### src/rtl/serial_add_pkg.sv
// ---------------------------------------------------------------------------
// serial_add_pkg
//   Shared types and constants for the bit-serial adder controller.
//   - state_t       : controller state encoding (IDLE / RUN / DONE)
//   - DEFAULT_WIDTH : default operand/result width in bits
// ---------------------------------------------------------------------------
package serial_add_pkg;

    localparam int DEFAULT_WIDTH = 8;

    typedef enum logic [1:0] {
        IDLE = 2'd0,
        RUN  = 2'd1,
        DONE = 2'd2
    } state_t;

endpackage : serial_add_pkg

### src/rtl/fa_bit.sv
// ---------------------------------------------------------------------------
// fa_bit
//   Combinational single-bit full adder. This is the shared cell that the
//   serial controller reuses once per clock for every bit position.
//   Ports:
//     a, b  : operand bits
//     cin   : carry in
//     s     : sum bit
//     cout  : carry out
// ---------------------------------------------------------------------------
module fa_bit (
    input  logic a,
    input  logic b,
    input  logic cin,
    output logic s,
    output logic cout
);

    assign s    = a ^ b ^ cin;
    assign cout = (a & b) | (cin & (a ^ b));

endmodule : fa_bit

### src/rtl/serial_add_ctrl.sv
// ---------------------------------------------------------------------------
// serial_add_ctrl
//   Bit-serial adder controller: adds two WIDTH-bit operands one bit per
//   clock, LSB first, through a single fa_bit cell, with the carry held in a
//   flip-flop between bits. Latency start->done is WIDTH+1 cycles.
//
//   Build option:
//     SERIAL_ADD_SUB_EN - adds the 'sub' input; sub=1 computes a - b as
//                         a + ~b + 1 (cin ignored). Undefined: add only.
//
//   Ports:
//     clk, rst_n : rising-edge clock, asynchronous active-low reset
//     start      : request pulse, accepted only in IDLE
//     a, b, cin  : operands and carry-in, sampled on the accepting edge
//     sub        : subtract request (SERIAL_ADD_SUB_EN only)
//     busy       : high whenever the controller is not IDLE
//     done       : one-cycle completion pulse
//     sum        : result, held until the next completion
//     cout       : carry out of the MSB (in subtract mode 1 = no borrow)
//     overflow   : signed overflow (carry into MSB ^ carry out of MSB)
// ---------------------------------------------------------------------------
module serial_add_ctrl
    import serial_add_pkg::*;
#(
    parameter int WIDTH = DEFAULT_WIDTH
) (
    input  logic             clk,
    input  logic             rst_n,
    input  logic             start,
    input  logic [WIDTH-1:0] a,
    input  logic [WIDTH-1:0] b,
    input  logic             cin,
`ifdef SERIAL_ADD_SUB_EN
    input  logic             sub,
`endif
    output logic             busy,
    output logic             done,
    output logic [WIDTH-1:0] sum,
    output logic             cout,
    output logic             overflow
);

    localparam int              CNT_W    = $clog2(WIDTH);
    localparam logic [CNT_W-1:0] LAST_BIT = CNT_W'(WIDTH - 1);

    state_t             r_state;
    logic [WIDTH-1:0]   r_sa;
    logic [WIDTH-1:0]   r_sb;
    logic [WIDTH-1:0]   r_ps;      // partial sum, filled from the MSB end
    logic [CNT_W-1:0]   r_cnt;
    logic               r_carry;
    logic               r_busy;
    logic               r_done;
    logic [WIDTH-1:0]   r_sum;
    logic               r_cout;
    logic               r_ovf;

    logic [WIDTH-1:0]   w_sb_load;
    logic               w_carry_load;
    logic               w_s;
    logic               w_co;

`ifdef SERIAL_ADD_SUB_EN
    // Subtraction is a + ~b + 1: invert B and force the initial carry.
    assign w_sb_load    = sub ? ~b : b;
    assign w_carry_load = sub ? 1'b1 : cin;
`else
    assign w_sb_load    = b;
    assign w_carry_load = cin;
`endif

    fa_bit u_fa (
        .a    (r_sa[0]),
        .b    (r_sb[0]),
        .cin  (r_carry),
        .s    (w_s),
        .cout (w_co)
    );

    // NOTE: every register, including the operand shift registers, is
    // cleared on reset so an aborted operation leaves no residue behind.
    always_ff @(posedge clk or negedge rst_n) begin
        if (!rst_n) begin
            r_state <= IDLE;
            r_sa    <= '0;
            r_sb    <= '0;
            r_ps    <= '0;
            r_cnt   <= '0;
            r_carry <= 1'b0;
            r_busy  <= 1'b0;
            r_done  <= 1'b0;
            r_sum   <= '0;
            r_cout  <= 1'b0;
            r_ovf   <= 1'b0;
        end else begin
            // NOTE: non-blocking assignments throughout, so every read below
            // sees the value from before this edge.
            case (r_state)
                IDLE: begin
                    if (start) begin
                        r_sa    <= a;
                        r_sb    <= w_sb_load;
                        r_carry <= w_carry_load;
                        r_cnt   <= '0;
                        r_busy  <= 1'b1;
                        r_state <= RUN;
                    end
                end

                RUN: begin
                    r_ps    <= {w_s, r_ps[WIDTH-1:1]};
                    r_sa    <= r_sa >> 1;
                    r_sb    <= r_sb >> 1;
                    r_carry <= w_co;
                    r_cnt   <= r_cnt + CNT_W'(1);
                    if (r_cnt == LAST_BIT) begin
                        // On the MSB, r_carry is the carry into the MSB, so
                        // overflow is available without a separate latch.
                        r_sum   <= {w_s, r_ps[WIDTH-1:1]};
                        r_cout  <= w_co;
                        r_ovf   <= r_carry ^ w_co;
                        r_done  <= 1'b1;
                        r_state <= DONE;
                    end
                end

                DONE: begin
                    r_done  <= 1'b0;
                    r_busy  <= 1'b0;
                    r_state <= IDLE;
                end

                default: begin
                    r_busy  <= 1'b0;
                    r_done  <= 1'b0;
                    r_state <= IDLE;
                end
            endcase
        end
    end

    assign busy     = r_busy;
    assign done     = r_done;
    assign sum      = r_sum;
    assign cout     = r_cout;
    assign overflow = r_ovf;

endmodule : serial_add_ctrl
### config.mk
export PLATFORM = asap7
export DESIGN_NAME = serial_add_ctrl
export DESIGN_NICKNAME = d
export VERILOG_FILES = /design/src/rtl/serial_add_pkg.sv /design/src/rtl/fa_bit.sv /design/src/rtl/serial_add_ctrl.sv
export SDC_FILE = /design/constraint.sdc
export NUM_CORES = 1
export LEC_CHECK = 0
export CAP_MARGIN = 10
export CORE_MARGIN = 1
export CORE_UTILIZATION = 55
export CORNER = WC
export DETAILED_ROUTE_END_ITERATION = 8
export DONT_BUFFER_PORTS = 1
export GPL_TIMING_DRIVEN = 0
export MAX_ROUTING_LAYER = M5
export PLACE_DENSITY_LB_ADDON = 0.15
export SLEW_MARGIN = 40
export SYNTH_ARGS = -nofsm -noshare
export SYNTH_HDL_FRONTEND = slang
export SYNTH_SLANG_ARGS = --single-unit
### constraint.sdc
# times in ps, capacitances in fF
create_clock -name clk -period 350 [get_ports clk]
set_clock_uncertainty 5 [all_clocks]
set_input_delay 17.5 -clock clk [delete_from_list [all_inputs] [get_ports clk]]
set_output_delay 17.5 -clock clk [all_outputs]
set_load 0.5 [all_outputs]
==> results of run 1 <==
==> layout make-up <==
type	count	area, µm²
multi-input combinational	102	10.73
clock buffer	6	0.5395
tie	41	1.793
tap	52	1.516
inverter	34	1.560
clock inverter	2	0.1604
fill	260	11.91
buffer	15	1.895
timing repair buffer	68	5.147
sequential	41	15.54
==> flip-flops by register name, summed over array words and instances, names as in the netlist <==
name	flops
done	1
busy	1
cout	1
r_sb	8
r_sa	8
r_ps	7
sum	8
r_state	2
overflow	1
r_carry	1
r_cnt	3
==> synth_stat cells <==
master,n,area share
AND2x2_ASAP7_75t_R,2,0.0059
AND3x1_ASAP7_75t_R,7,0.021
AND3x2_ASAP7_75t_R,1,0.0035
AND4x1_ASAP7_75t_R,1,0.0035
AO21x1_ASAP7_75t_R,3,0.0089
AO32x1_ASAP7_75t_R,2,0.0079
AOI21x1_ASAP7_75t_R,23,0.091
BUFx2_ASAP7_75t_R,2,0.0050
BUFx3_ASAP7_75t_R,7,0.021
BUFx6f_ASAP7_75t_R,6,0.030
DFFASRHQNx1_ASAP7_75t_R,41,0.53
FAx1_ASAP7_75t_R,1,0.0069
INVx1_ASAP7_75t_R,32,0.048
INVx3_ASAP7_75t_R,1,0.0025
INVx4_ASAP7_75t_R,1,0.0030
NAND2x1_ASAP7_75t_R,12,0.036
NOR2x1_ASAP7_75t_R,2,0.0059
OA211x2_ASAP7_75t_R,15,0.059
OA21x2_ASAP7_75t_R,14,0.049
OAI21x1_ASAP7_75t_R,4,0.016
OR3x1_ASAP7_75t_R,14,0.042
TIEHIx1_ASAP7_75t_R,1,0.0015
XNOR2x2_ASAP7_75t_R,1,0.0055
==> how the worst min path moves through the flow <==
stage / endpoint / slack [ps] / depth (start not counted)
3_3_place_gp: sum[5]$_DFFE_PN0P_ / -15 / 0
3_5_place_dp: sum[5]$_DFFE_PN0P_ / -15 / 0
6_report: r_sa[4]$_DFFE_PN0P_ / 3 / 5
5_1_grt: r_sa[6]$_DFFE_PN0P_ / 0.08 / 5
2_1_floorplan: busy$_DFFE_PN0P_ / -16 / 0
4_1_cts: r_sa[2]$_DFFE_PN0P_ / 0.09 / 5
==> through the flow <==
stage          instance area, µm²  setup TNS, ps
2_1_floorplan               31.16              0
3_3_place_gp                32.67         -13.47
3_5_place_dp                32.67         -41.68
4_1_cts                     37.49              0
5_1_grt                     38.88         -4.015
6_report                    38.88              0
==> cell families (layout without fill, tap and decap cells) <==
family | count (synthesis) | in the layout | share of synthesized area
flip-flops | 41 | 41 | 0.5285
AND/OR/NAND/NOR | 39 | 39 | 0.1170
adder cells (fa/ha/maj) | 1 | 1 | 0.006941
AO/OA/AOI/OAI | 61 | 61 | 0.2320
other | 1 | 41 | 0.001487
XOR/XNOR | 1 | 1 | 0.005454
buffers and inverters | 49 | 125 | 0.1086
==> power by group <==
| group | internal, µW | total (µW) | leakage, µW | switching [µW] |
|---|---|---|---|---|
| Combinational | 167 | 305 | 0.256 | 138 |
| Sequential | 188 | 221 | 0.102 | 33.3 |
| Clock | 21.2 | 57.3 | 0.0105 | 36.1 |
| Total | 376 | 583 | 0.369 | 207 |
==> repair_timing <==
action / 4_1_cts / 5_1_grt
endpoints found under the setup margin: 22 / 24
setup buffers: 6 / 9
pin swaps: 2 / 3
hold buffers: 47 / 6
hold endpoints to repair: 61 / 6
==> layer usage <==
metal | routed length (µm) | share of wire | track usage | vias to the layer above
M1 | - | - | - | 819
M2 | 192 | 0.35 | 0.1835 | 1154
M3 | 282 | 0.51 | 0.1560 | 147
M4 | 54 | 0.099 | 0.02157 | 23
M5 | 20 | 0.036 | 0.03084 | 0
M6 | 0 | 0 | - | 0
M7 | 0 | 0 | - | -
==> worst min-delay path: stages <==
cell and delay (ps):
BUFx2_ASAP7_75t_R 23, INVx1_ASAP7_75t_R 10, BUFx2_ASAP7_75t_R 24, OA211x2_ASAP7_75t_R 36, AOI21x1_ASAP7_75t_R 12
==> key figures, run 1 <==
Status
  • Status: complete, no violations

Place
  • Placed Cells incl. Taps: 285
  • Number of input and output port buffers inserted: 0
  • Worst Setup Slack post-DPL: -8.983 ps
  • Final RePlAce weighted congestion: 0.5620
  • DP HPWL: 346.3 µm

STA
  • Final cycle utilization of the critical path: 0.9823
  • Worst-case hold slack: 2.855 ps
  • Total count of max-transition violations in the final report: 0
  • Minimum clock period: 343.8 ps
  • Hold Violations, Final: 0
  • Actual transition at the worst max-transition pin: 107.0 ps
  • Fmax: 2.909 GHz
  • Worst slew margin: 0.6657
  • Final setup viols: 0
  • Unrepaired setup endpoints after global routing: true
  • Slack of the critical path: 6.185 ps

Routing
  • First-pass iteration count of the detailed router: 4
  • Total wirelength of the detailed-routed design: 548 µm
  • Routed Antenna Nets: 0
  • Via Count: 2143
  • DRC Markers: 0
  • Final routed wire length divided by cell count: 1.518 µm
  • Violation count after the first detailed-route iteration: 47
  • Routed via count divided by cell count: 5.936

Setup path
  • Capturing element type of the critical path: register
  • Critical path required time: 399 ps
  • Timing endpoint of the critical path: r_sb[4]$_DFFE_PN0P_
  • Buffer and inverter count on the worst path: 2
  • Critical Path Max Stage Delay: 106 ps
  • Worst-path cell chain: BUFx6f -> BUFx3 -> OR3x1 -> OA211x2 -> AOI21x1
  • Worst reg-to-reg path cell count: 5
  • Top cell family by delay on the critical path: flip-flops
  • Cell count along the critical path: 5
  • Beginning of the critical path: r_state[0]$_DFFE_PN0P_
  • Kind of start point of the critical path: register
  • Setup CP Type: reg2reg
  • Worst reg-to-reg setup slack: 6 ps
  • WP data arrival: 393 ps
  • Cell at the slowest stage of the critical path: DFFASRHQNx1_ASAP7_75t_R
  • Largest fanout of any net on the critical path: 10
  • Reg2reg end: r_sb[4]$_DFFE_PN0P_
  • Source of the worst register-to-register timing path: r_state[0]$_DFFE_PN0P_

Final layout
  • Highest-count cells in the layout ignoring fill and taps: BUFx2_ASAP7_75t_R (70), DFFASRHQNx1_ASAP7_75t_R (41), TIEHIx1_ASAP7_75t_R (41)
  • Share of cells above drive strength 1: 0.4078
  • Final instance count without filler cells: 361
  • Core utilization of the finished layout: 0.7655
  • Area growth, synth to finish: 32.23%
  • Number of antenna cells inserted: 0
  • Number of nets in the finished design: 329
  • Commonest non-fill, non-tap cell in the layout: BUFx2_ASAP7_75t_R

Floorplanning
  • Die area: 86.71 µm²
  • X dimension of the die: 9.312 µm
  • I/O pin total: 32
  • Number of rows created at floorplan: 26
  • Chip Height: 9.312 µm
  • Starting density of the core: 0.5789
  • Core area: 50.80 µm²

Synthesis
  • Mean area per synthesized cell: 0.1524 µm²
  • YS warnings: 1
  • Sequential cell area fraction in the yosys report: 0.5285
  • Count of state elements after synthesis: 41
  • Post-synthesis instance area: 29.41 µm²
  • Distinct cells, synth: 23
  • Count of mapped cells out of synthesis: 193

Global route
  • Pin count of the biggest net entering global routing: 42
  • Total global routing overflow: 0
  • Global-route wire length before repair: 882 µm
  • Overall global routing resource usage: 0.1040
  • Number of global-route vias before repair: 1929

Power
  • Static leakage: 0.3692 µW
  • Worst ir drop on vdd: 3740 µV
  • Total power: 583.5 µW
  • Power per cell area: 15000 nW/µm²

CTS
  • # clock sinks: 41
  • Clock edge transition at the registers on the reported setup and hold paths: 60 ps
  • Max Buffers Root-to-Sink: 2
  • TritonCTS clock tree: built
  • Library cell used as clock root buffer: BUFx2_ASAP7_75t_R
  • Number of buffers created by CTS: 5
  • Clock latency on the worst-skew pair: 81 ps
  • H-tree level count: 2

Worst hold path
  • Class of the most critical hold timing path: in2reg
  • Startpoint of the most critical hold path: a[4]

Job
  • Max-cap violation count: 0
Note: power is estimated with default switching activity, not from simulation.
==> run 2: changes to the inputs <==
Settings changed: MAX_ROUTING_LAYER M5 to default.
==> key figures, run 2 (synthesized netlist as in run 1, its figures left out) <==
CTS
  • # clock sinks: 41
  • Clock latency on the worst-skew pair: 81 ps
  • Number of buffers created by CTS: 5
  • TritonCTS clock tree: built
  • Library cell used as clock root buffer: BUFx2_ASAP7_75t_R
  • Max Buffers Root-to-Sink: 2
  • Clock edge transition at the registers on the reported setup and hold paths: 60 ps
  • H-tree level count: 2

Worst hold path
  • Hold Crit Endpoint: r_sa[4]$_DFFE_PN0P_
  • Hold Path Depth: 5
  • Startpoint of the most critical hold path: a[4]
  • Class of the most critical hold timing path: in2reg

Final layout
  • Share of cells above drive strength 1: 0.4078
  • Number of antenna cells inserted: 0
  • Highest-count cells in the layout ignoring fill and taps: BUFx2_ASAP7_75t_R (70), DFFASRHQNx1_ASAP7_75t_R (41), TIEHIx1_ASAP7_75t_R (41)
  • Area growth, synth to finish: 32.23%
  • Number of nets in the finished design: 329
  • Core utilization of the finished layout: 0.7655
  • Fill cell instance count of the final layout: 260
  • Post-route cell area: 38.88 µm²
  • Commonest non-fill, non-tap cell in the layout: BUFx2_ASAP7_75t_R

Power
  • Switching part of the total power: 0.3546
  • Worst ir drop on vdd: 3732 µV
  • Power per cell area: 14990 nW/µm²
  • Relative contribution of combinational cells to total power: 0.523
  • Sw Pwr: 206.7 µW
  • Seq pwr share: 0.379
  • Static leakage: 0.3692 µW
  • P_int: 375.8 µW
  • Clock share of power: 0.098

Routing
  • M3 routed WL: 278 µm
  • Routed via count divided by cell count: 5.878
  • Violation count after the first detailed-route iteration: 28
  • WL M4: 50 µm
  • Final routed wire length divided by cell count: 1.512 µm
  • First-pass iteration count of the detailed router: 4
  • Via Count: 2122
  • Routed Antenna Nets: 0
  • DRC Markers: 0
  • Total wirelength of the detailed-routed design: 546 µm
  • Detailed-routing wirelength on M2: 196 µm

Place
  • Post-place instance area: 32.67 µm²
  • Number of input and output port buffers inserted: 0
  • Final RePlAce weighted congestion: 0.5448
  • DP HPWL: 346.3 µm

STA
  • Worst slew margin: 0.6887
  • Hold Violations, Final: 0
  • Aggregate negative setup slack: 0 ps
  • Final setup viols: 0
  • Actual transition at the worst max-transition pin: 99.61 ps
  • Minimum clock period: 344.0 ps
  • Fmax: 2.907 GHz
  • Total count of max-transition violations in the final report: 0
  • Unrepaired setup endpoints after global routing: true
  • Final cycle utilization of the critical path: 0.9828

Floorplanning
  • Starting density of the core: 0.5789
  • Number of rows created at floorplan: 26
  • Chip Height: 9.312 µm
  • Core area: 50.80 µm²
  • Die area: 86.71 µm²
  • X dimension of the die: 9.312 µm
  • I/O pin total: 32

Setup path
  • Largest fanout of any net on the critical path: 10
  • Cell count along the critical path: 5
  • Buffer and inverter count on the worst path: 2
  • WP data arrival: 393 ps
  • Worst-path cell chain: BUFx6f -> BUFx3 -> OR3x1 -> OA211x2 -> AOI21x1
  • Setup CP Type: reg2reg
  • Worst reg-to-reg setup slack: 6 ps
  • Capturing element type of the critical path: register
  • Worst reg-to-reg path cell count: 5
  • Reg2reg end: r_sb[4]$_DFFE_PN0P_
  • Critical path required time: 399 ps
  • Cell at the slowest stage of the critical path: DFFASRHQNx1_ASAP7_75t_R
  • Top cell family by delay on the critical path: flip-flops
  • Source of the worst register-to-register timing path: r_state[0]$_DFFE_PN0P_
  • Kind of start point of the critical path: register
  • Critical Path Max Stage Delay: 106 ps

Global route
  • Pin count of the biggest net entering global routing: 42
  • Global-route wire length before repair: 884 µm
  • Total global routing overflow: 0
  • Number of global-route vias before repair: 1928
  • Overall global routing resource usage: 0.07967

Job
  • Max-cap violation count: 0

Status
  • Status: complete, no violations
run 2: cell counts in the layout (fill, tap and decap cells not counted):
No cell type changed its count.
run 2: metrics by stage:
step                total power, µW  hold WS [ps]  setup slack, ps  std cells
floorplan                     459.7        -15.75            9.132        233
global placement              482.6        -14.81           -3.700        285
detailed placement            486.6        -14.91           -8.973        285
CTS                           564.2        0.1056            1.170        346
global route                  605.8        0.1016           -2.498        361
finish                        582.9         2.789            6.004        361
run 2: layout make-up:
| class | instances | area (µm²) | area share |
|---|---|---|---|
| tie | 41 | 1.793 | 0.04612 |
| clock inverter | 2 | 0.1604 | 0.004124 |
| inverter | 34 | 1.560 | 0.04012 |
| clock buffer | 6 | 0.5395 | 0.01387 |
| multi-input combinational | 102 | 10.73 | 0.2760 |
| sequential | 41 | 15.54 | 0.3997 |
| timing repair buffer | 68 | 5.147 | 0.1324 |
| buffer | 15 | 1.895 | 0.04874 |
| tap | 52 | 1.516 | 0.03900 |
run 2: how the worst max path moves through the flow:
stage | end | startpoint | slack, ps
floorplan | r_carry$_DFFE_PN0P_ | r_carry$_DFFE_PN0P_ | 9
global placement | sum[7]$_DFFE_PN0P_ | r_carry$_DFFE_PN0P_ | -4
detailed placement | sum[7]$_DFFE_PN0P_ | r_carry$_DFFE_PN0P_ | -9
CTS | r_sb[4]$_DFFE_PN0P_ | r_state[0]$_DFFE_PN0P_ | 1
global route | r_sb[4]$_DFFE_PN0P_ | r_state[0]$_DFFE_PN0P_ | -2
finish | r_sb[4]$_DFFE_PN0P_ | r_state[0]$_DFFE_PN0P_ | 6
run 2: metal layers:
metal,vias up,track usage,share of wire
M7,-,0,0
M6,0,0,0
M5,0,0.03231,0.038
M4,23,0.02110,0.092
M3,134,0.1542,0.51
M2,1146,0.1848,0.36
M1,819,-,-
run 2: worst min-delay path, stage by stage:
cell and delay, ps:
BUFx2_ASAP7_75t_R 23, INVx1_ASAP7_75t_R 11, BUFx2_ASAP7_75t_R 24, OA211x2_ASAP7_75t_R 36, AOI21x1_ASAP7_75t_R 12
run 2: timing repair:
| item | 4_1_cts | 5_1_grt |
|---|---|---|
| setup endpoints to repair | 22 | 24 |
| pin swaps | 2 | 3 |
| setup buffers | 6 | 9 |
| endpoints found under the hold margin | 61 | 6 |
| hold buffers | 47 | 6 |
run 2: power by group through the flow:
stage          registers, µW  clock network, µW  logic (µW)
5_1_grt                  225               61.1         320
2_1_floorplan            223                  0         237
3_3_place_gp             227                  0         256
6_report                 221               57.2         305
4_1_cts                  221               57.3         286
3_5_place_dp             228                  0         259
